==> config.mk <==
export PLATFORM = asap7
export DESIGN_NAME = branch_resolve_unit
export DESIGN_NICKNAME = d
export VERILOG_FILES = /design/src/rtl/branch_resolve_unit.sv
export SDC_FILE = /design/constraint.sdc
export NUM_CORES = 1
export LEC_CHECK = 0
export BUFFER_PORTS_ARGS = -buffer_cell BUFx4_ASAP7_75t_R
export CORE_ASPECT_RATIO = 1.75
export CORE_MARGIN = 1.5
export CORE_UTILIZATION = 35
export CORNER = BC
export CTS_CLUSTER_DIAMETER = 50
export CTS_CLUSTER_SIZE = 30
export DETAILED_ROUTE_END_ITERATION = 8
export HOLD_SLACK_MARGIN = 10.0
export SYNTH_ARGS = -nofsm -noshare
export SYNTH_HDL_FRONTEND = slang
export SYNTH_SLANG_ARGS = --single-unit
==> constraint.sdc <==
# times in ps, capacitances in fF
create_clock -name clk -period 285 [get_ports clk]
set_input_delay 0 -clock clk [delete_from_list [all_inputs] [get_ports clk]]
set_output_delay 0 -clock clk [all_outputs]
set_load 1 [all_outputs]
==> src/rtl/branch_resolve_unit.sv <==
// Branch resolution in EX with one registered result stage, misprediction detection and a
// 2-bit saturating-counter BHT. Optional performance counters are built when BRU_PERF_CNT_EN is defined.
module branch_resolve_unit #(
    parameter int XLEN        = 32,
    parameter int BHT_ENTRIES = 64,
    parameter int CNT_W       = 32
) (
    input  logic            clk,
    input  logic            rst,
    input  logic [XLEN-1:0] if_pc,
    output logic            if_pred_taken,
    input  logic            ex_valid,
    input  logic            ex_flush,
    input  logic [2:0]      ex_funct3,
    input  logic [XLEN-1:0] ex_rs1,
    input  logic [XLEN-1:0] ex_rs2,
    input  logic [XLEN-1:0] ex_pc,
    input  logic [XLEN-1:0] ex_target,
    input  logic            ex_pred_taken,
    output logic            res_valid,
    output logic            res_taken,
    output logic            res_mispredict,
    output logic [XLEN-1:0] res_redirect_pc,
    output logic            res_illegal
`ifdef BRU_PERF_CNT_EN
    ,
    output logic [CNT_W-1:0] perf_branches,
    output logic [CNT_W-1:0] perf_mispredicts
`endif
);

    localparam int IDX = $clog2(BHT_ENTRIES);
    localparam logic [XLEN-1:0] PC_STEP = XLEN'(3'd4);

    logic [1:0]      bht_r [BHT_ENTRIES];
    logic [IDX-1:0]  upd_idx_r;
    logic            accept_s;
    logic            taken_s;
    logic            legal_s;
    logic [XLEN-1:0] seq_pc_s;
    logic            unused_if_pc_s;

    // Saturating 2-bit counter step toward the resolved direction.
    function automatic logic [1:0] sat_update(input logic [1:0] cnt, input logic taken);
        logic [1:0] nxt;
        if (taken) begin
            nxt = (cnt == 2'b11) ? 2'b11 : cnt + 2'b01;
        end else begin
            nxt = (cnt == 2'b00) ? 2'b00 : cnt - 2'b01;
        end
        return nxt;
    endfunction

    assign accept_s       = ex_valid & ~ex_flush;
    assign seq_pc_s       = ex_pc + PC_STEP;
    assign if_pred_taken  = bht_r[if_pc[IDX+1:2]][1];
    assign unused_if_pc_s = ^if_pc;

    // Branch condition evaluation; the two reserved encodings are flagged illegal and never taken.
    always_comb begin
        taken_s = 1'b0;
        legal_s = 1'b1;
        case (ex_funct3)
            3'b000:  taken_s = (ex_rs1 == ex_rs2);
            3'b001:  taken_s = (ex_rs1 != ex_rs2);
            3'b100:  taken_s = ($signed(ex_rs1) <  $signed(ex_rs2));
            3'b101:  taken_s = ($signed(ex_rs1) >= $signed(ex_rs2));
            3'b110:  taken_s = (ex_rs1 <  ex_rs2);
            3'b111:  taken_s = (ex_rs1 >= ex_rs2);
            default: begin
                taken_s = 1'b0;
                legal_s = 1'b0;
            end
        endcase
    end

    // Result stage: one pulse per accepted branch; redirect PC holds when nothing is accepted.
    always_ff @(posedge clk) begin
        if (rst) begin
            res_valid       <= 1'b0;
            res_taken       <= 1'b0;
            res_mispredict  <= 1'b0;
            res_illegal     <= 1'b0;
            res_redirect_pc <= {XLEN{1'b0}};
            upd_idx_r       <= {IDX{1'b0}};
        end else begin
            res_valid <= accept_s;
            if (accept_s) begin
                res_taken       <= taken_s;
                res_mispredict  <= taken_s ^ ex_pred_taken;
                res_illegal     <= ~legal_s;
                res_redirect_pc <= taken_s ? ex_target : seq_pc_s;
                upd_idx_r       <= ex_pc[IDX+1:2];
            end else begin
                res_taken      <= 1'b0;
                res_mispredict <= 1'b0;
                res_illegal    <= 1'b0;
            end
        end
    end

    // BHT training from the registered result; reset wins over a pending update.
    always_ff @(posedge clk) begin
        if (rst) begin
            for (int i = 0; i < BHT_ENTRIES; i++) begin
                bht_r[i] <= 2'b01;
            end
        end else if (res_valid && !res_illegal) begin
            bht_r[upd_idx_r] <= sat_update(bht_r[upd_idx_r], res_taken);
        end else begin
            bht_r[upd_idx_r] <= bht_r[upd_idx_r];
        end
    end

`ifdef BRU_PERF_CNT_EN
    // Performance counters, free-running modulo 2^CNT_W.
    always_ff @(posedge clk) begin
        if (rst) begin
            perf_branches    <= {CNT_W{1'b0}};
            perf_mispredicts <= {CNT_W{1'b0}};
        end else begin
            if (res_valid && !res_illegal) begin
                perf_branches <= perf_branches + CNT_W'(1'b1);
            end else begin
                perf_branches <= perf_branches;
            end
            if (res_valid && res_mispredict) begin
                perf_mispredicts <= perf_mispredicts + CNT_W'(1'b1);
            end else begin
                perf_mispredicts <= perf_mispredicts;
            end
        end
    end
`else
    logic [CNT_W-1:0] unused_cnt_w_s;
    assign unused_cnt_w_s = {CNT_W{1'b0}};
`endif

endmodule

# Word-level counts from Yosys, hierarchy flattened
# Memory sizes are Yosys's and may differ from the RTL's. A register that Yosys moved wholly into a read port is not among the register bits.
# Index checks and enable logic that the tools add are counted.
dict set report classes {
  bitwise_logic 6
  eq_ne 8
  muxes 22
  addsub 3
  order_cmp 4
  reduce_logical 7
}
# operator n
set ops {}
lappend ops {{32-bit greater-or-equal comparator} 2}
lappend ops {{32-bit less-than comparator} 2}
lappend ops {{32-bit by 3-bit adder with 32-bit output (second input constant)} 1}
lappend ops {{32-bit equality test} 1}
lappend ops {{32-bit two-way mux} 1}
lappend ops {{32-bit != test} 1}
lappend ops {{6-bit two-way mux} 3}
lappend ops {{2-bit two-way mux} 7}
lappend ops {{3-bit equality test (second input constant)} 4}
lappend ops {{1-bit two-way mux} 10}
lappend ops {{1-bit case mux with 6 select lines} 1}
lappend ops {{6-bit OR reduction} 1}
lappend ops {{2-bit OR reduction} 2}
lappend ops {{3-bit by 1-bit equality test with 1-bit output (second input constant)} 1}
lappend ops {{3-bit logical NOT} 1}
lappend ops {{1-bit NOT} 3}
lappend ops {{2-bit by 1-bit adder with 2-bit output (second input constant)} 1}
lappend ops {{2-bit equality test (second input constant)} 1}
lappend ops {{2-bit logical NOT} 1}
lappend ops {{2-bit by 1-bit subtractor with 2-bit output (second input constant)} 1}
lappend ops {{1-bit AND} 1}
lappend ops {{1-bit logical AND} 1}
lappend ops {{1-bit logical NOT} 1}
lappend ops {{1-bit OR} 1}
lappend ops {{1-bit bitwise XOR} 1}
dict set report totals {
  ramBits 128
  out_inout_bits 37
  in_bits 168
  elab_cells 57
  mem_count 1
  register_bits 42
}
# memory words word_bits read_ports rd_clocked_by_memory_dff wr line_no
set memory_table {}
lappend memory_table {bht_r 64 2 2 1 64 35} ;# logic [1:0] bht_r [BHT_ENTRIES];

# Depth between registers and ports, before layout
# Gate-level depths: netlist of run 1.
dict set report depth {
  word_depth 8
  ltp_mapped 14
  depth_no_buf 10
}

# Least setup slack after synthesis of run 1
# Ideal clock, no wire load.
dict set report synth_timing {
  path_type {reg-to-reg}
  from {reg (tool-made name)}
  to {mem bht_r[0][0]}
  path_buffers 4
  arrival_time_ps 298.4
  setup_slack_ps -24.8
  period_less_slack_ps 309.8
  t_required_ps 273.6
  setup_time_ps 11.4
  stages_incl_launch_ff 13
  path_cell_list {DFFHQNx1 > BUFx3 > BUFx2 > OA211x2 > OR3x1 > OA211x2 > OR3x1 > AO32x1 > MAJx2 > AOI21x1 > BUFx3 > BUFx3 > AOI21x1}
}
# item line_no
set synth_lines {}
lappend synth_lines {{end: declaration} 35}

==> flow_summary.ini, run 1 <==
[power_and_ir_drop]
vdd_drop_max_mv = 7.42
power_per_cell_area_nw_per_um2 = 12500
leakage_nw = 173

[yosys]
avgSynthCellArea_um2 = 0.117
yosys_warnings = 1
synth_top_cell_area_share_pct = 28.5
ys_ff_latch = 176
synth_cells = 1541
async_flop_share_pct = 0
yosys-top-cells-area = DFFHQNx1 29%, OA211x2 7.0%, AND3x1 6.9%
syn_nets = 1709
synth_top_area_cell = DFFHQNx1
yosysUniqueCellTypes = 36
seq_area_frac_synth_pct = 28.5
synth_flop_cell = DFFHQNx1
syn_area_um2 = 180

[sta]
max_freq_ghz = 3.16
hold_slack_ps = 11.1
fin_crit_sh_pct = 111
worst_pin_slew_ps = 164
relSlewSlack_pct = 48.6
rsz0062_at_grt = yes
slew_violations = 0
finClkSkew_ps = 12.7
setup_viol = 128
final_hold_viol_count = 0
fin_crit_ps = 317
setup_slack_ps = -31.6

[final_layout]
drive_gt1_share_pct = 48.5
nNetsFinal = 2194
final_util_pct = 47.4
num_antenna_cells = 0
final_cells = 2259
fin_area_um2 = 241
area_growth_pct = 34.0

[floorplanning]
die_area_um2 = 664
fp-row-count = 110
die_y_um = 33.0
die_x_um = 20.1
start_util_pct = 35.4
num_io_pins = 205
core_um2 = 508

[detailed_routing]
wl_m3_mm = 3.00
drc_errors = 0
vias = 15820
wl_m4_um = 456
first_iter_violations = 258
antenna_left = 0
dr.pass1.iters = 4
drt-wirelength-per-cell_um = 2.35
drt-total-wl_mm = 5.32
wl_m2_mm = 1.76
viasPerCell = 7.00

[clock_network]
clock_latency_ps = 68
htree_levels = 4
clkTransAtPathRegs_ps = 17
max-clock-path-buffers = 2
clockRootBuffer = BUFx8
cts_buffers = 17
cts_tree = done
cts_sinks = 176

[placed_design]
dpl_cell_area_um2 = 208
hpwlAfterDp_mm = 3.89
port_buffers = 178
gp_congestion = 0.585
dp.cells = 1945

[job]
cap_violations = 0

[grt]
first_global_vias = 15332
grt-ovfl-total = 0
grt_pass1_wl_mm = 8.04
grt_max_degree = 69
track_usage_pct = 9.52

[worst_setup_path]
worstSetupEndpointType = flip-flop
crit_fanout = 21
critPathRequiredTime_ps = 340
critPathArrivalTime_ps = 371
start_kind = flip-flop
r2r_slack_ps = -32
path_class = reg2reg

[run_status]
violations = negative setup slack
status = finished, violations left

[min_path]
hp-class = in2reg
[layout make-up]
type | instances | area [um^2]
Fill cell | 2498 | 267
Clock buffer | 20 | 6.42
Clock inverter | 12 | 2.87
Timing Repair Buffer | 574 | 53.6
Inverter | 162 | 7.16
Sequential cell | 176 | 51.4
Tap cell | 220 | 6.42
Multi-Input combinational cell | 1095 | 113
[flip-flops by register name, summed over array words and instances (netlist names), named ones only]
name and cells:
res_redirect_pc 32, bht_r 128, upd_idx_r 6, res_taken 1
res_illegal 1, res_mispredict 1, res_valid 1
[path summary, 6_finish.rpt]
| kind | start | end | cells after the start |
|---|---|---|---|
| worst max-delay path | flip-flop | bht_r[46][0]$_SDFFCE_PN1P_ | 13 |
| worst min-delay path | ex_flush | upd_idx_r[2]$_SDFFE_PP0P_ | 5 |
| worst min register to register | bht_r[24][1]$_SDFFCE_PN0P_ | bht_r[24][1]$_SDFFCE_PN0P_ | 2 |
| worst max register to register | flip-flop | bht_r[46][0]$_SDFFCE_PN1P_ | 13 |
[through the flow]
stage | TNS [ps] | power (mW) | worst slack, ps
detailed placement | -4031 | 1.73 | -31.9
global route | -4001 | 3.08 | -36.7
finish | -3247 | 3.02 | -31.6
floorplan | -454 | 1.52 | -8.58
CTS | -2708 | 3.01 | -26.5
global placement | -3621 | 1.72 | -29.8
[cell usage after synthesis (all sizes together), types with 5 or more instances]
cell type and number:
DFFHQN 176, INV 162, AND3 141, NAND2 140, AND2 116, BUF 108
OA211 108, OR3 103, AOI21 72, OAI21 69, AO21 56, NOR2 51
OA21 47, AO221 35, XNOR2 34, OR2 23, XOR2 22, AND4 18
MAJ 17, OR4 12, AO22 6, AND5 5
[cell usage in the layout, fill, tap and decap left out, types with 3 or more instances in the layout]
cell and count:
MAJx2 17, AND3x1 140, AO32x1 4, AO221x1 35, AND4x1 18, BUFx4f 4, OR3x1 103, CKINVDCx5p33 3
AO31x2 3, INVx1 159, NAND2x1 138, BUFx6f 28, BUFx2 269, AND2x2 116, BUFx3 76, OA21x2 47
AO21x1 56, OR2x2 23, BUFx4 180, OR4x1 12, AO22x1 6, DFFHQNx1 174, NOR2x1 50, AOI21x1 72
OAI21x1 69, AND5x1 5, OA211x2 108, INVx6 3, XNOR2x2 32, BUFx12f 17, BUFx16f 16, XOR2x2 22
[cells by family after synthesis]
logic type	share of synthesized area [%]
simple gates	30.2
buf+inv	8.58
xor+xnor	5.01
fa+ha+maj	1.24
flops	28.5
compound gates	26.4
[report_power, final]
| part | internal, mW | leakage (nW) | switching [mW] |
|---|---|---|---|
| Sequential | 0.967 | 26.4 | 0.0229 |
| Combinational | 0.460 | 139 | 0.385 |
| Clock | 0.699 | 7.77 | 0.481 |
[per-layer routing]
| layer | share of wire, % | up-vias | global-route usage [%] |
|---|---|---|---|
| M1 | - | 6288 | - |
| M2 | 33 | 8726 | 17.5 |
| M3 | 56 | 736 | 22.9 |
| M4 | 8.6 | 68 | 3.17 |
| M5 | 1.9 | 2 | 1.91 |
| M6 | 0 | 0 | 0 |
| M7 | 0 | - | 0 |
[worst max-delay path, cell delays in order, from the launching register on]
cell and delay, ps:
DFFHQNx2 46, BUFx6f 19, BUFx12f 16, OA211x2 26
OR3x1 20, OA211x2 27, AO21x1 17, OA21x2 16
AO32x1 28, MAJx2 23, AOI21x1 14, BUFx6f 20
BUFx12f 18, AOI21x1 8
[repair_timing]
action | CTS | global route
pin swaps | 40 | 17
hold buffers | 269 | 0
resized for setup | 39 | 13
endpoints found under the hold margin | 68 | 0
cloned | 5 | 1
endpoints found under the setup margin | 126 | 128
setup buffers | 8 | 1
(Power assumes the default switching activity.)
==> run 2: changes to the inputs <==
- CORE_MARGIN: 1.5 -> 3
==> run 2 against run 1 <==
Compared with the run above: wire length grew 3.1%; core utilization is 0.63 points lower; the run still ends with negative setup slack unresolved; critical path depth grew 1; final cell count is 1.4% lower; setup slack improved by 3.0 ps; final area is 1.6% lower; combinational power down 4.3%; die area grew 25%.
==> flow_summary.ini, run 2 (synthesis results as in run 1) <==
[run_status]
status = finished, violations left
violations = negative setup slack

[worst_setup_path]
critPathRequiredTime_ps = 341
reg2reg_depth = 14
r2r_end = bht_r[20][0]$_SDFFCE_PN1P_
worstSetupEndpointType = flip-flop
r2r_slack_ps = -29
crit_end = bht_r[20][0]$_SDFFCE_PN1P_
crit_fanout = 8
path_class = reg2reg
critPathArrivalTime_ps = 369
start_kind = flip-flop

[final_layout]
area_growth_pct = 31.8
num_antenna_cells = 0
drive_gt1_share_pct = 47.5
reg_top3 = bht_r x128, res_redirect_pc x32, upd_idx_r x6
final_cell_mix = 238 x BUFx2, 178 x BUFx4, 174 x DFFHQNx1
layout_commonest_cell = BUFx2
final_util_pct = 46.8
largest_register = bht_r
nNetsFinal = 2163
largest_reg_flops = 128

[detailed_routing]
drt-total-wl_mm = 5.48
drt-wirelength-per-cell_um = 2.46
drc_errors = 0
viasPerCell = 7.03
first_iter_violations = 367
dr.pass1.iters = 4
antenna_left = 0
vias = 15645

[power_and_ir_drop]
leakage_nw = 169
vdd_drop_max_mv = 6.68
power_per_cell_area_nw_per_um2 = 12600

[grt]
first_global_vias = 15041
grt-ovfl-total = 0
grt_pass1_wl_mm = 8.22
grt_use_m4_pct = 4.86
use_m2_pct = 13.1
grt-busiest-layer = M3
grt_max_degree = 87
track_usage_pct = 7.77
grt_use_m3_pct = 17.8

[clock_network]
cts_sinks = 176
clkTransAtPathRegs_ps = 13
clock_latency_ps = 65
htree_levels = 4
max-clock-path-buffers = 2
clockRootBuffer = BUFx8
cts_tree = done
cts_buffers = 17

[sta]
slew_violations = 0
setup_viol = 127
worst_pin_slew_ps = 188
relSlewSlack_pct = 41.3
fin_crit_sh_pct = 110
finClkSkew_ps = 9.26
setup_slack_ps = -28.7
fin_crit_ps = 314
rsz0062_at_grt = yes
final_hold_viol_count = 0
max_freq_ghz = 3.19
hold_slack_ps = 13.8

[job]
cap_violations = 0

[floorplanning]
fp-row-count = 110
die_x_um = 23.1
die_area_um2 = 833
num_io_pins = 205
die_y_um = 36.0
core_um2 = 507
start_util_pct = 35.5

[placed_design]
hpwlAfterDp_mm = 4.17
port_buffers = 178
gp_congestion = 0.602

[min_path]
hp-class = in2reg
holdPathStages = 6
run 2: stage by stage:
step / setup TNS (ps) / power (mW) / cells / setup slack (ps) / instance area, um^2
after floorplan: -454 / 1.52 / 1541 / -8.58 / 182
after global placement: -3250 / 1.72 / 1943 / -26.3 / 208
after detailed placement: -3420 / 1.73 / 1943 / -27.6 / 208
after CTS: -1945 / 2.98 / 2220 / -22.5 / 236
after global routing: -3562 / 3.04 / 2227 / -32.3 / 237
final: -2864 / 2.98 / 2227 / -28.7 / 237
run 2: area by class of cell:
class / count / area (um^2)
Inverter: 162 / 7.12
Tap cell: 220 / 6.42
Fill cell: 2527 / 270
Sequential cell: 176 / 51.4
Clock inverter: 9 / 1.79
Clock buffer: 22 / 6.93
Timing Repair Buffer: 543 / 50.4
Multi-Input combinational cell: 1095 / 113
run 2: worst min-delay path by stage:
stage	from	to	slack, ps
2_1_floorplan	ex_funct3[1]	res_illegal$_SDFF_PP0_	0.004
3_3_place_gp	ex_funct3[1]	res_illegal$_SDFF_PP0_	19
3_5_place_dp	ex_funct3[1]	res_illegal$_SDFF_PP0_	19
4_1_cts	ex_pc[20]	res_redirect_pc[20]$_SDFFE_PP0P_	10
5_1_grt	ex_target[2]	res_redirect_pc[2]$_SDFFE_PP0P_	12
6_report	ex_target[2]	res_redirect_pc[2]$_SDFFE_PP0P_	14
run 2: layer usage:
layer | up-vias | wire, um
M7 | - | 0
M6 | 0 | 0
M5 | 2 | 129
M4 | 92 | 755
M3 | 781 | 2940
M2 | 8545 | 1660
M1 | 6225 | -
run 2: critical path: stages (launching register included):
cell	delay, ps
DFFHQNx2	48
BUFx3	22
BUFx3	18
NAND2x1	6
OA211x2	27
OR3x1	28
AND3x1	16
OR3x1	19
AND3x1	15
OR2x2	20
AND2x2	16
AOI21x1	18
BUFx6f	20
BUFx4f	18
AOI21x1	8
run 2: what timing repair did:
action	in CTS	in global routing
setup buffers	7	5
hold endpoints to repair	62	0
endpoints found under the setup margin	127	128
pin swaps	25	3
gates cloned	2	2
resized for setup	21	11
hold buffers	237	0
run 2: power breakdown:
part / internal, mW / total [mW] / switching (mW)
clock: 0.732 / 1.18 / 0.448
sequential: 0.968 / 0.990 / 0.0222
combinational: 0.432 / 0.810 / 0.379
